--- src/rtl/uart_pkg.sv ---
// Shared types and helpers for the UART transmit-side arbiter and its
// receive-side counterparts.
package uart_pkg;
  localparam int BYTE_W = 8;
  localparam int MAX_N  = 8;
  localparam int PTR_W  = 3;

  typedef enum logic [1:0] {
    IDLE = 2'd0,
    SEND = 2'd1,
    GAP  = 2'd2
  } arb_state_e;

  // First set bit of valid at or after ptr, wrapping modulo n.
  function automatic logic [PTR_W-1:0] rr_pick(input logic [MAX_N-1:0] valid,
                                               input logic [PTR_W-1:0] ptr,
                                               input int n);
    logic found;
    int   idx;
    rr_pick = ptr;
    found   = 1'b0;
    for (int k = 0; k < MAX_N; k++) begin
      idx = (int'(ptr) + k) % n;
      if (!found && k < n && valid[idx[PTR_W-1:0]]) begin
        rr_pick = idx[PTR_W-1:0];
        found   = 1'b1;
      end
    end
  endfunction
endpackage

--- src/rtl/uart_tx_arbiter_if.sv ---
// Requester-side byte streams plus the single transmitter byte port.
interface uart_tx_arbiter_if import uart_pkg::*; #(
  parameter int N = 2
);
  logic [N-1:0][BYTE_W-1:0] _in_data;
  logic [N-1:0]             _in_valid;
  logic [N-1:0]             _in_last;
  logic [N-1:0]             _in_ready;
  logic [BYTE_W-1:0]        _out;
  logic                     _out_valid;
  logic                     _out_ready;

  modport slave (
    input  _in_data, _in_valid, _in_last, _out_ready,
    output _in_ready, _out, _out_valid
  );

  modport master (
    output _in_data, _in_valid, _in_last, _out_ready,
    input  _in_ready, _out, _out_valid
  );
endinterface

--- src/rtl/rr_picker.sv ---
// Combinational N-way round-robin selector: first valid index starting at ptr.
module rr_picker import uart_pkg::*; #(
  parameter  int N  = 2,
  localparam int GW = (N > 2) ? $clog2(N) : 1
) (
  input  logic [N-1:0]  valid,
  input  logic [GW-1:0] ptr,
  output logic [GW-1:0] idx,
  output logic          any_valid
);
  logic [PTR_W-1:0] pick;

  assign pick      = rr_pick(MAX_N'(valid), PTR_W'(ptr), N);
  assign idx       = GW'(pick);
  assign any_valid = |valid;
endmodule

--- src/rtl/uart_tx_arbiter.sv ---
// Message-granular round-robin arbiter in front of one UART transmitter,
// with an optional inter-message gap and a mid-message stall watchdog.
module uart_tx_arbiter import uart_pkg::*; #(
  parameter  int N          = 2,
  parameter  int GAP_CLOCKS = 0,
  parameter  int TIMEOUT    = 1000,
  localparam int GW         = (N > 2) ? $clog2(N) : 1
) (
  input  logic             _clock,
  input  logic             _reset,
  uart_tx_arbiter_if.slave bus,
  output logic [GW-1:0]    _grant,
  output logic             _busy,
  output logic             _abort
);
  if (N < 2 || N > MAX_N) begin : g_bad_n
    $error("uart_tx_arbiter: N must be 2..8");
  end
  if (GAP_CLOCKS < 0 || GAP_CLOCKS > 65535 || TIMEOUT < 0 || TIMEOUT > 65535) begin : g_bad_cnt
    $error("uart_tx_arbiter: GAP_CLOCKS and TIMEOUT must fit in 16 bits");
  end

  localparam logic [15:0] GAP_LOAD = 16'(GAP_CLOCKS - 1);
  localparam logic [15:0] WD_LAST  = 16'(TIMEOUT - 1);

  arb_state_e    state;
  logic [GW-1:0] grant, rr_ptr, pick, next_ptr;
  logic [15:0]   gap_cnt, wd_cnt;
  logic          any_valid, sel_valid, sel_last, xfer, wd_fire;

  rr_picker #(.N(N)) u_pick (
    .valid    (bus._in_valid),
    .ptr      (rr_ptr),
    .idx      (pick),
    .any_valid(any_valid)
  );

  assign sel_valid = bus._in_valid[grant];
  assign sel_last  = bus._in_last[grant];
  assign xfer      = (state == SEND) && sel_valid && bus._out_ready;
  assign wd_fire   = (TIMEOUT > 0) && (state == SEND) && !sel_valid && (wd_cnt == WD_LAST);
  assign next_ptr  = (grant == GW'(N - 1)) ? '0 : grant + 1'b1;

  // Outputs track live inputs so the transmitter sees the owner's byte with no added latency.
  always_comb begin
    bus._out       = '0;
    bus._out_valid = 1'b0;
    bus._in_ready  = '0;
    if (state == SEND) begin
      bus._out             = bus._in_data[grant];
      bus._out_valid       = sel_valid;
      bus._in_ready[grant] = bus._out_ready;
    end
  end

  assign _grant = grant;
  assign _busy  = (state != IDLE);
  assign _abort = wd_fire;

  always_ff @(posedge _clock or negedge _reset) begin
    if (!_reset) begin
      state   <= IDLE;
      grant   <= '0;
      rr_ptr  <= '0;
      gap_cnt <= '0;
      wd_cnt  <= '0;
    end else begin
      case (state)
        IDLE: if (any_valid) begin
          grant  <= pick;
          state  <= SEND;
          wd_cnt <= '0;
        end
        SEND: begin
          // A completed message and a watchdog abort release the grant identically.
          if ((xfer && sel_last) || wd_fire) begin
            rr_ptr <= next_ptr;
            wd_cnt <= '0;
            if (GAP_CLOCKS > 0) begin
              state   <= GAP;
              gap_cnt <= GAP_LOAD;
            end else begin
              state <= IDLE;
            end
          end else if (!sel_valid) begin
            if (wd_cnt != '1) wd_cnt <= wd_cnt + 16'd1;
          end else begin
            wd_cnt <= '0;
          end
        end
        GAP: begin
          if (gap_cnt == '0) state <= IDLE;
          else gap_cnt <= gap_cnt - 16'd1;
        end
        default: state <= IDLE;
      endcase
    end
  end
endmodule
--- src/flat_wrapper.sv ---
// flat-port wrapper written by rule: the top's interface ports become plain ports
module uart_tx_arbiter_flat import uart_pkg::*;
#(
  parameter  int N          = 2,
  parameter  int GAP_CLOCKS = 0,
  parameter  int TIMEOUT    = 1000,
  localparam int GW         = (N > 2) ? $clog2(N) : 1
)
  (_clock, _reset, _grant, _busy, _abort, bus__in_data, bus__in_valid, bus__in_last, bus__out_ready, bus__in_ready, bus__out, bus__out_valid);
  uart_tx_arbiter_if #(.N(N)) bus_i ();
  input  logic _clock;
  input  logic _reset;
  output logic [GW-1:0] _grant;
  output logic _busy;
  output logic _abort;
  input wire logic [$bits(bus_i._in_data)-1:0] bus__in_data;
  input wire logic [$bits(bus_i._in_valid)-1:0] bus__in_valid;
  input wire logic [$bits(bus_i._in_last)-1:0] bus__in_last;
  input wire logic [$bits(bus_i._out_ready)-1:0] bus__out_ready;
  output wire logic [$bits(bus_i._in_ready)-1:0] bus__in_ready;
  output wire logic [$bits(bus_i._out)-1:0] bus__out;
  output wire logic [$bits(bus_i._out_valid)-1:0] bus__out_valid;
  assign bus_i._in_data = bus__in_data;
  assign bus_i._in_valid = bus__in_valid;
  assign bus_i._in_last = bus__in_last;
  assign bus_i._out_ready = bus__out_ready;
  assign bus__in_ready = bus_i._in_ready;
  assign bus__out = bus_i._out;
  assign bus__out_valid = bus_i._out_valid;
  uart_tx_arbiter #(.N(N), .GAP_CLOCKS(GAP_CLOCKS), .TIMEOUT(TIMEOUT)) u_core (._clock(_clock), ._reset(_reset), .bus(bus_i), ._grant(_grant), ._busy(_busy), ._abort(_abort));
endmodule
--- config.mk ---
export PLATFORM = ihp-sg13g2
export DESIGN_NAME = uart_tx_arbiter_flat
export DESIGN_NICKNAME = d
export VERILOG_FILES = /design/src/rtl/uart_pkg.sv /design/src/rtl/uart_tx_arbiter_if.sv /design/src/rtl/rr_picker.sv /design/src/rtl/uart_tx_arbiter.sv /design/src/flat_wrapper.sv
export SDC_FILE = /design/constraint.sdc
export NUM_CORES = 1
export LEC_CHECK = 0
export BUFFER_PORTS_ARGS = -buffer_cell sg13g2_buf_2
export CAP_MARGIN = 25
export CORE_UTILIZATION = 40
export DETAILED_ROUTE_END_ITERATION = 10
export RECOVER_POWER = 100
export SLEW_MARGIN = 20
export SYNTH_ARGS = -nofsm -noshare
export SYNTH_HDL_FRONTEND = slang
export SYNTH_SLANG_ARGS = --single-unit
--- constraint.sdc ---
create_clock -name _clock -period 3.57 [get_ports _clock]
set_clock_uncertainty 0.1 [all_clocks]
set_input_delay 0.1785 -clock _clock [delete_from_list [all_inputs] [get_ports _clock]]
set_output_delay 0.1785 -clock _clock [all_outputs]
set_load 0.01 [all_outputs]
==> results of run 1 <==
per-layer routing:
| metal | up-vias | track usage, % | part of all wire, % |
|---|---|---|---|
| Metal1 | 663 | - | - |
| Metal3 | 37 | 8.824 | 40 |
| Metal4 | 0 | 0.08071 | 3.9 |
| Metal2 | 585 | 17.11 | 56 |
| Metal5 | - | 0 | 0 |
worst paths after layout:
path / from / end / slack (ns) / cells after the start
max: u_core.wd_cnt[3]$_DFFE_PN0P_ / u_core.wd_cnt[4]$_DFFE_PN0P_ / 1.87 / 6
min: bus__in_valid[1] / u_core._grant$_DFFE_PN0P_ / 0.11 / 3
max reg2reg: u_core.wd_cnt[3]$_DFFE_PN0P_ / u_core.wd_cnt[4]$_DFFE_PN0P_ / 1.87 / 6
min reg2reg: u_core.wd_cnt[5]$_DFFE_PN0P_ / u_core.wd_cnt[5]$_DFFE_PN0P_ / 0.22 / 2
max in group asynchronous: _reset / u_core.wd_cnt[2]$_DFFE_PN0P_ / 2.88 / 2
min in group asynchronous: _reset / u_core.wd_cnt[15]$_DFFE_PN0P_ / 0.16 / 1
through the flow:
step	power, uW	hold slack (ns)	area, um2	util (%)	setup WS, ns
after floorplan	455.6	0.1718	2217	-	2.366
after global placement	534.3	0.1895	2549	48.02	2.157
after detailed placement	540.2	0.1980	2549	48.02	2.070
after CTS	643.3	0.09495	2627	49.49	2.043
after global routing	664.9	0.1195	2593	48.84	1.716
final	626.4	0.1148	2593	48.84	1.873
cells by family (layout without fill, tap and decap cells):
family	count (synthesis)	in the layout	synth area share, %
AOI/OAI and AO/OA	41	41	18.49
and+or+nand+nor	82	82	33.31
buffers and inverters	10	55	3.764
muxes	3	3	2.455
DFF	19	19	41.98
area by class of cell:
type | count | area, um2
Fill cell | 340 | 2716
Multi-Input combinational cell | 126 | 1196
Sequential cell | 19 | 930.8
Timing Repair Buffer | 46 | 372.0
Clock buffer | 5 | 72.58
Inverter | 3 | 16.33
Clock inverter | 1 | 5.443
synthesized netlist by cell type:
library cell,number,area [um2]
o21ai_1,9,81.65
nor3_1,4,36.29
or4_1,2,29.03
mux2_1,3,54.43
and4_1,1,14.52
nor2_1,12,87.09
a21o_1,8,101.6
buf_8,1,23.59
nor3_2,1,16.33
inv_1,3,16.33
and3_1,2,25.40
a221oi_1,1,14.52
nand2_1,25,181.4
or3_1,2,25.40
dfrbpq_1,19,930.8
and2_1,5,45.36
a22oi_1,2,21.70
nor4_1,3,32.66
nand3b_1,2,25.40
a21oi_1,21,190.5
buf_1,6,43.55
or2_1,4,36.29
nand4_1,6,65.32
nand3_1,13,117.9
sequential cells by signal (all words and copies together) (netlist names):
name,flops
u_core.wd_cnt,16
u_core._grant,1
u_core.rr_ptr,1
u_core.state,1
worst register-to-register path, stage by stage (launching register included):
cell and delay [ns]:
dfrbpq_1 0.23, nand4_1 0.26, nor3_1 0.40, a21o_1 0.23, buf_1 0.17, a21o_1 0.11, mux2_1 0.09
power by group through the flow:
stage / clock network [uW] / registers (uW) / logic, uW
global placement: 0 / 340 / 194
global route: 115 / 340 / 210
CTS: 106 / 337 / 200
finish: 103 / 337 / 186
detailed placement: 0 / 340 / 200
floorplan: 0 / 340 / 115
==> run metrics, run 1 <==
outcome finished, final reports clean; Die Ht 109.5 um; layout cell share with drive strength beyond 1 13.00%; postcts setup bufs 0; number of I/O pins 37; LEAKAGE 0.1753 uW; Hold Buf Count CTS 0; Detailed Routing Iterations Pass 1 4; RSZ-0062 raised after global routing no; Max stage delay on crit path 0.39 ns; maximum fanout along the worst path 7; largest delay contributor family on the critical path simple AND/OR/NAND/NOR gates; WL final 5073 um; CTS buffer count 5; Synth Warn # 1; Clk pwr share 16.4%; CTS resizes 0; Clock transition at path regs 0.04 ns; Fmax 0.5892 GHz; syn_nets 178; Psw 180.4 uW; Metal3 Wirelength 2023 um; Inst Count DP 194; Mapped Cells 155; Metal4 wire length 196 um; routability cong. 0.5115; initial antenna violation count 0; gr usage total 6.214%; Synth cell types 24; nature of the critical path endpoint flip-flop; Sequential Power Share 53.8%; # H-tree levels 2; vias in the first global route 1285; post-synthesis register bit count 19; Syn-to-layout area delta 16.94%; max-fanout violation count 0; DP HPWL 4016 um; fin crit period 1.697 ns; wire length per cell 25.37 um; Starting Density 41.76%; CP max-delay cell nor3_1; sw frac 28.79%; final setup vio count 0; insertion delay to the later sink of the worst-skew pair 0.19 ns; startpoint type of the worst setup path flip-flop; sequential share of the synthesized area 41.98%; DIE AREA 11980 um2; nets@finish 224; Power Dens Cells 241.6 nW/um2; commonest cells after routing, fill and taps aside nand2_1, buf_1, a21oi_1, buf_2, dfrbpq_1; critical path cell sequence nand4_1 -> nor3_1 -> a21o_1 -> buf_1 -> a21o_1 -> mux2_1; Mapped Area 2217 um2; # rows 19; core area 5309 um2; WP data arrival 1.67 ns; kind of critical path reg2reg; Metal2 WL 2853 um; Hold WC Path Type in2reg; Worst path most repeated cell a21o_1; width of the die 109.5 um; worst path buffer plus inverter count 1; Fin. Hold Viols 0; I/O Buffers 36; clk root buf buf_4; buffer depth of the longest clock path 2; headroom to the max-slew limit 84.14%; via count 1285; Tcrit/Tclk final 47.54%; global route overflow 0; Slew Viols, Final 0; Worst Tran Pin Value 0.3976 ns; first-pass GRT wire length 8388 um; Mapped Avg Cell Area 14.30 um2; # diodes 0; Final ANT Viol Nets 0; fin cells 200; tapcell count 0; combinational share of power 29.7%; post-route setup TNS 0 ns; Worst VDD drop 0.002005 V; critical path required time 3.54 ns; Sinks on Clock Net 19; Vias/cell 6.425; Residual DRC 0; MaxCap Viol Count 0; Internal Dissipation 445.9 uW; CTS tree done; largest net degree at the start of global routing 9; Iteration-0 DRC Markers 135
Power figures use the tool's default switching activity.
==> run 2, diff against run 1 <==
clock period = 1.8 ns   (was 3.57 ns; I/O delays follow)
==> run 2 against run 1 <==
  * Register-to-register slack worse by 1.6 ns
  * Via count grew 1.9%
  * Worst setup slack lost 1.6 ns
  * Sequential cell count did not move
  * Non-clock buffer count is 2 higher
  * Final area grew 1.2%
  * Total power up 99%
  * Critical path type unchanged
  * Largest cell class unchanged
  * Highest routed layer unchanged
==> run metrics, run 2 (same netlist as run 1, synthesis figures left out) <==
Worst VDD drop 0.006973 V; commonest cells after routing, fill and taps aside buf_1, nand2_1, a21oi_1, buf_2, dfrbpq_1; global route overflow 0; commonest non-fill, non-tap cell in the layout buf_1; gr usage total 6.085%; Starting Density 41.76%; startpoint type of the worst setup path flip-flop; critical path required time 1.78 ns; WL final 4934 um; Clk pwr share 16.1%; LEAKAGE 0.1763 uW; nature of the critical path endpoint flip-flop; Iteration-0 DRC Markers 99; wire length per cell 24.43 um; max reg flops 16; combinational share of power 30.3%; Sinks on Clock Net 19; worst reg-to-reg path cell count 6; vias in the first global route 1336; via count 1309; Worst R2R Setup Slack 0.28 ns; DIE AREA 11980 um2; RSZ-0062 raised after global routing no; postcts setup bufs 0; Clock transition at path regs 0.04 ns; Power Dens Cells 475.6 nW/um2; fin crit period 1.519 ns; kind of critical path reg2reg; Largest Register u_core.wd_cnt; CTS tree done; number of I/O pins 37; Psw 359.7 uW; initial antenna violation count 0; core area 5309 um2; nets@finish 226; Residual DRC 0; hold-critical path depth 3; Syn-to-layout area delta 18.33%; buffer depth of the longest clock path 2; MaxCap Viol Count 0; outcome finished, final reports clean; WP data arrival 1.50 ns; Fin. Hold Viols 0; Tcrit/Tclk final 84.40%; maximum fanout along the worst path 7; Hold Path Origin bus__in_valid[1]; Sequential Power Share 53.7%; # rows 19; Crit Reg-Reg Endpoint u_core.wd_cnt[4]$_DFFE_PN0P_; Worst Hold End u_core._grant$_DFFE_PN0P_; final setup vio count 0; # diodes 0; Die Ht 109.5 um; largest net degree at the start of global routing 9; headroom to the max-slew limit 86.69%; Vias/cell 6.480; fin util 49.42%; reg2reg start u_core.wd_cnt[5]$_DFFE_PN0P_; width of the die 109.5 um; Slew Viols, Final 0; Fmax 0.6582 GHz; CTS buffer count 5; post-route setup TNS 0 ns; max-fanout violation count 0; first-pass GRT wire length 8222 um; Detailed Routing Iterations Pass 1 4; clk root buf buf_4; sw frac 28.83%; insertion delay to the later sink of the worst-skew pair 0.19 ns; Final ANT Viol Nets 0; routability cong. 0.5141; Hold WC Path Type in2reg; # H-tree levels 2; Worst Tran Pin Value 0.3338 ns; DP HPWL 3988 um; Internal Dissipation 887.8 uW; layout cell share with drive strength beyond 1 13.37%; tapcell count 0; # fillers 329; I/O Buffers 36
[run 2: cell count changes in the layout (fill, tap and decap cells not counted), sizes merged]
cell and change:
buf +1, dlygate4sd3 +1
[run 2: cell type report]
type                       instances  area (um2)  share of cell area (%)
multi-input combinational        126        1203                   45.85
sequential                        19       930.8                   35.48
timing repair buffer              48       395.5                   15.08
clock buffer                       5       72.58                   2.766
inverter                           3       16.33                  0.6224
clock inverter                     1       5.443                  0.2075
[run 2: worst max-delay path by stage]
stage | startpoint | cells after the start | end | slack, ns
floorplan | u_core.wd_cnt[4]$_DFFE_PN0P_ | 5 | u_core.wd_cnt[12]$_DFFE_PN0P_ | 0.60
global placement | u_core.wd_cnt[5]$_DFFE_PN0P_ | 6 | u_core.wd_cnt[4]$_DFFE_PN0P_ | 0.41
detailed placement | u_core.wd_cnt[5]$_DFFE_PN0P_ | 6 | u_core.wd_cnt[4]$_DFFE_PN0P_ | 0.34
CTS | u_core.wd_cnt[4]$_DFFE_PN0P_ | 6 | u_core.wd_cnt[4]$_DFFE_PN0P_ | 0.32
global route | u_core.wd_cnt[4]$_DFFE_PN0P_ | 6 | u_core.wd_cnt[2]$_DFFE_PN0P_ | 0.17
finish | u_core.wd_cnt[5]$_DFFE_PN0P_ | 6 | u_core.wd_cnt[4]$_DFFE_PN0P_ | 0.28
[run 2: power by group through the flow]
stage               clock network, uW  registers (uW)  logic [uW]
finish                            201             669         378
global route                      227             673         426
CTS                               205             669         402
detailed placement                  0             675         400
global placement                    0             674         390
floorplan                           0             675         229
[run 2: what timing repair did]
action,4_1_cts,5_1_grt
gates resized for setup,0,0
hold buffers,1,0
hold endpoints to repair,3,0
[run 2: critical path, cell delays in order, from the launching register on]
cell	delay, ns
dfrbpq_1	0.23
nand4_1	0.25
nor3_2	0.26
a21o_1	0.20
buf_1	0.17
a21o_1	0.11
mux2_1	0.09
[run 2: through the flow]
| stage | total power, uW | instances | hold slack, ns | setup WS [ns] | cell area [um2] |
|---|---|---|---|---|---|
| detailed placement | 1075 | 195 | 0.1924 | 0.3433 | 2556 |
| global route | 1326 | 202 | 0.04017 | 0.1671 | 2624 |
| global placement | 1064 | 195 | 0.1912 | 0.4069 | 2556 |
| finish | 1248 | 202 | 0.03483 | 0.2808 | 2624 |
| CTS | 1276 | 202 | 0.02100 | 0.3189 | 2651 |
| floorplan | 903.5 | 155 | 0.08701 | 0.5964 | 2217 |
[run 2: metal layers]
metal   up-vias  GRT usage [%]  share of wire (%)  wire length [um]
Metal5        -              0                  0                 0
Metal1      665              -                  -                 -
Metal4        0              0                3.2               160
Metal3       50          8.348                 40              1961
Metal2      594          17.23                 57              2812
==> run 3, diff against run 2 <==
PLACE_DENSITY = 0.66   (was unset)
clock period = 1.35 ns   (was 1.8 ns; I/O delays follow)
==> run 3 against run 2 <==
  * Sequential cell count is the same
  * Total power grew 38%
  * Cell count grew 9.9%
  * Maximum frequency grew 17%
  * Core utilization grew 3.7 points
  * Worst setup slack lost 0.23 ns
  * Non-clock buffer count grew 20
  * Worst hold slack lost 0.029 ns
  * Critical path type unchanged
==> run metrics, run 3 (same netlist as run 1, synthesis figures left out) <==
Slew Viols, Final 0; Clk pwr share 15.9%; CTS buffer count 5; Die Ht 109.5 um; Residual DRC 0; sw frac 28.95%; Detailed Routing Iterations Pass 1 4; headroom to the max-slew limit 90.08%; vias in the first global route 1395; Tcrit/Tclk final 96.04%; largest net degree at the start of global routing 9; layout cell share with drive strength beyond 1 19.82%; # H-tree levels 2; Syn-to-layout area delta 27.17%; Worst VDD drop 0.005056 V; nets@finish 246; LEAKAGE 0.1659 uW; critical path required time 1.32 ns; core area 5309 um2; DP HPWL 4246 um; insertion delay to the later sink of the worst-skew pair 0.19 ns; outcome finished, final reports clean; gr usage total 6.369%; MaxCap Viol Count 0; Metal4 wire length 261 um; wire length per cell 24.47 um; kind of critical path reg2reg; DIE AREA 11980 um2; commonest non-fill, non-tap cell in the layout buf_2; DR top layer Metal4; routability cong. 0.5035; startpoint type of the worst setup path flip-flop; Largest Register u_core.wd_cnt; Final ANT Viol Nets 0; Psw 499.8 uW; worst path buffer plus inverter count 0; nature of the critical path endpoint flip-flop; Metal3 Wirelength 1971 um; Max stage delay on crit path 0.21 ns; fin crit period 1.297 ns; Sinks on Clock Net 19; CP max-delay cell nand3_1; global route overflow 0; Iteration-0 DRC Markers 140; largest delay contributor family on the critical path simple AND/OR/NAND/NOR gates; Hold Buf Count CTS 0; final setup vio count 0; clk root buf buf_4; Sequential Power Share 50.5%; maximum fanout along the worst path 6; CTS tree done; # rows 19; buffer depth of the longest clock path 2; Internal Dissipation 1226 uW; Starting Density 41.76%; hold_ws 0.005949 ns; max reg flops 16; Fmax 0.7712 GHz; Clock transition at path regs 0.05 ns; Metal2 WL 3199 um; width of the die 109.5 um; commonest cells after routing, fill and taps aside buf_2, buf_1, nand2_1, a21oi_1, dfrbpq_1; post-route setup TNS 0 ns; first-pass GRT wire length 8611 um; placement-stage worst setup slack 0.05225 ns; WL final 5432 um; WP data arrival 1.27 ns; Worst Tran Pin Value 0.2486 ns; Fin. Hold Viols 0; critical path cell sequence nand3_1 -> nor3_2 -> nand4_1 -> nor4_1 -> a21o_1; initial antenna violation count 0; Vias/cell 6.077; Power Dens Cells 612.2 nW/um2; Hold WC Path Type in2reg; I/O Buffers 36; combinational share of power 33.6%; total power 1726 uW; tapcell count 0; # diodes 0; via count 1349; Setup WS post-layout 0.05339 ns; number of I/O pins 37; max-fanout violation count 0
[run 3: routing by layer]
metal | GRT usage (%) | vias up
Metal5 | 0 | -
Metal4 | 0.6457 | 0
Metal3 | 8.378 | 45
Metal2 | 17.88 | 596
Metal1 | - | 708
[run 3: power groups by stage]
stage          registers (uW)  logic [uW]  clock network [uW]
6_report                  872         579                 275
3_5_place_dp              883         586                   0
3_3_place_gp              881         566                   0
4_1_cts                   874         588                 280
2_1_floorplan             899         305                   0
5_1_grt                   877         649                 301
[run 3: cell type report]
type | instances | area, um2
Timing Repair Buffer | 68 | 571.5
Clock inverter | 1 | 5.443
Clock buffer | 5 | 72.58
Multi-Input combinational cell | 126 | 1223
Inverter | 3 | 16.33
Fill cell | 322 | 2489
Sequential cell | 19 | 930.8
[run 3: stage by stage]
| stage | area (um2) | utilization (%) | instances |
|---|---|---|---|
| after floorplan | 2217 | - | 155 |
| after global placement | 2711 | 51.06 | 214 |
| after detailed placement | 2711 | 51.06 | 214 |
| after CTS | 2789 | 52.53 | 220 |
| after global routing | 2820 | 53.11 | 222 |
| final | 2820 | 53.11 | 222 |
[run 3: worst register-to-register path, stage by stage, from the launching register on]
cell and delay [ns]:
dfrbpq_1 0.20, nand3_1 0.21, nor3_2 0.21, nand4_1 0.18, nor4_1 0.16, a21o_1 0.11
[run 3: path summary, 6_finish.rpt]
kind	startpoint	to	slack (ns)	depth (start not counted)
setup / recovery	u_core.wd_cnt[8]$_DFFE_PN0P_	u_core.wd_cnt[11]$_DFFE_PN0P_	0.05	5
hold / removal	bus__in_valid[1]	u_core._grant$_DFFE_PN0P_	0.006	3
setup reg to reg	u_core.wd_cnt[8]$_DFFE_PN0P_	u_core.wd_cnt[11]$_DFFE_PN0P_	0.05	5
hold reg to reg	u_core.wd_cnt[5]$_DFFE_PN0P_	u_core.wd_cnt[5]$_DFFE_PN0P_	0.20	2
max in group asynchronous	_reset	u_core.wd_cnt[4]$_DFFE_PN0P_	0.75	2
min in group asynchronous	_reset	u_core.wd_cnt[8]$_DFFE_PN0P_	0.08	1
[run 3: what timing repair did]
item / in CTS / in global routing
setup buffers: 0 / 2
endpoints found under the setup margin: 2 / 14
resized for setup: 0 / 5
cloned: 0 / 0
hold endpoints to repair: 0 / 0
pin swaps: 1 / 5
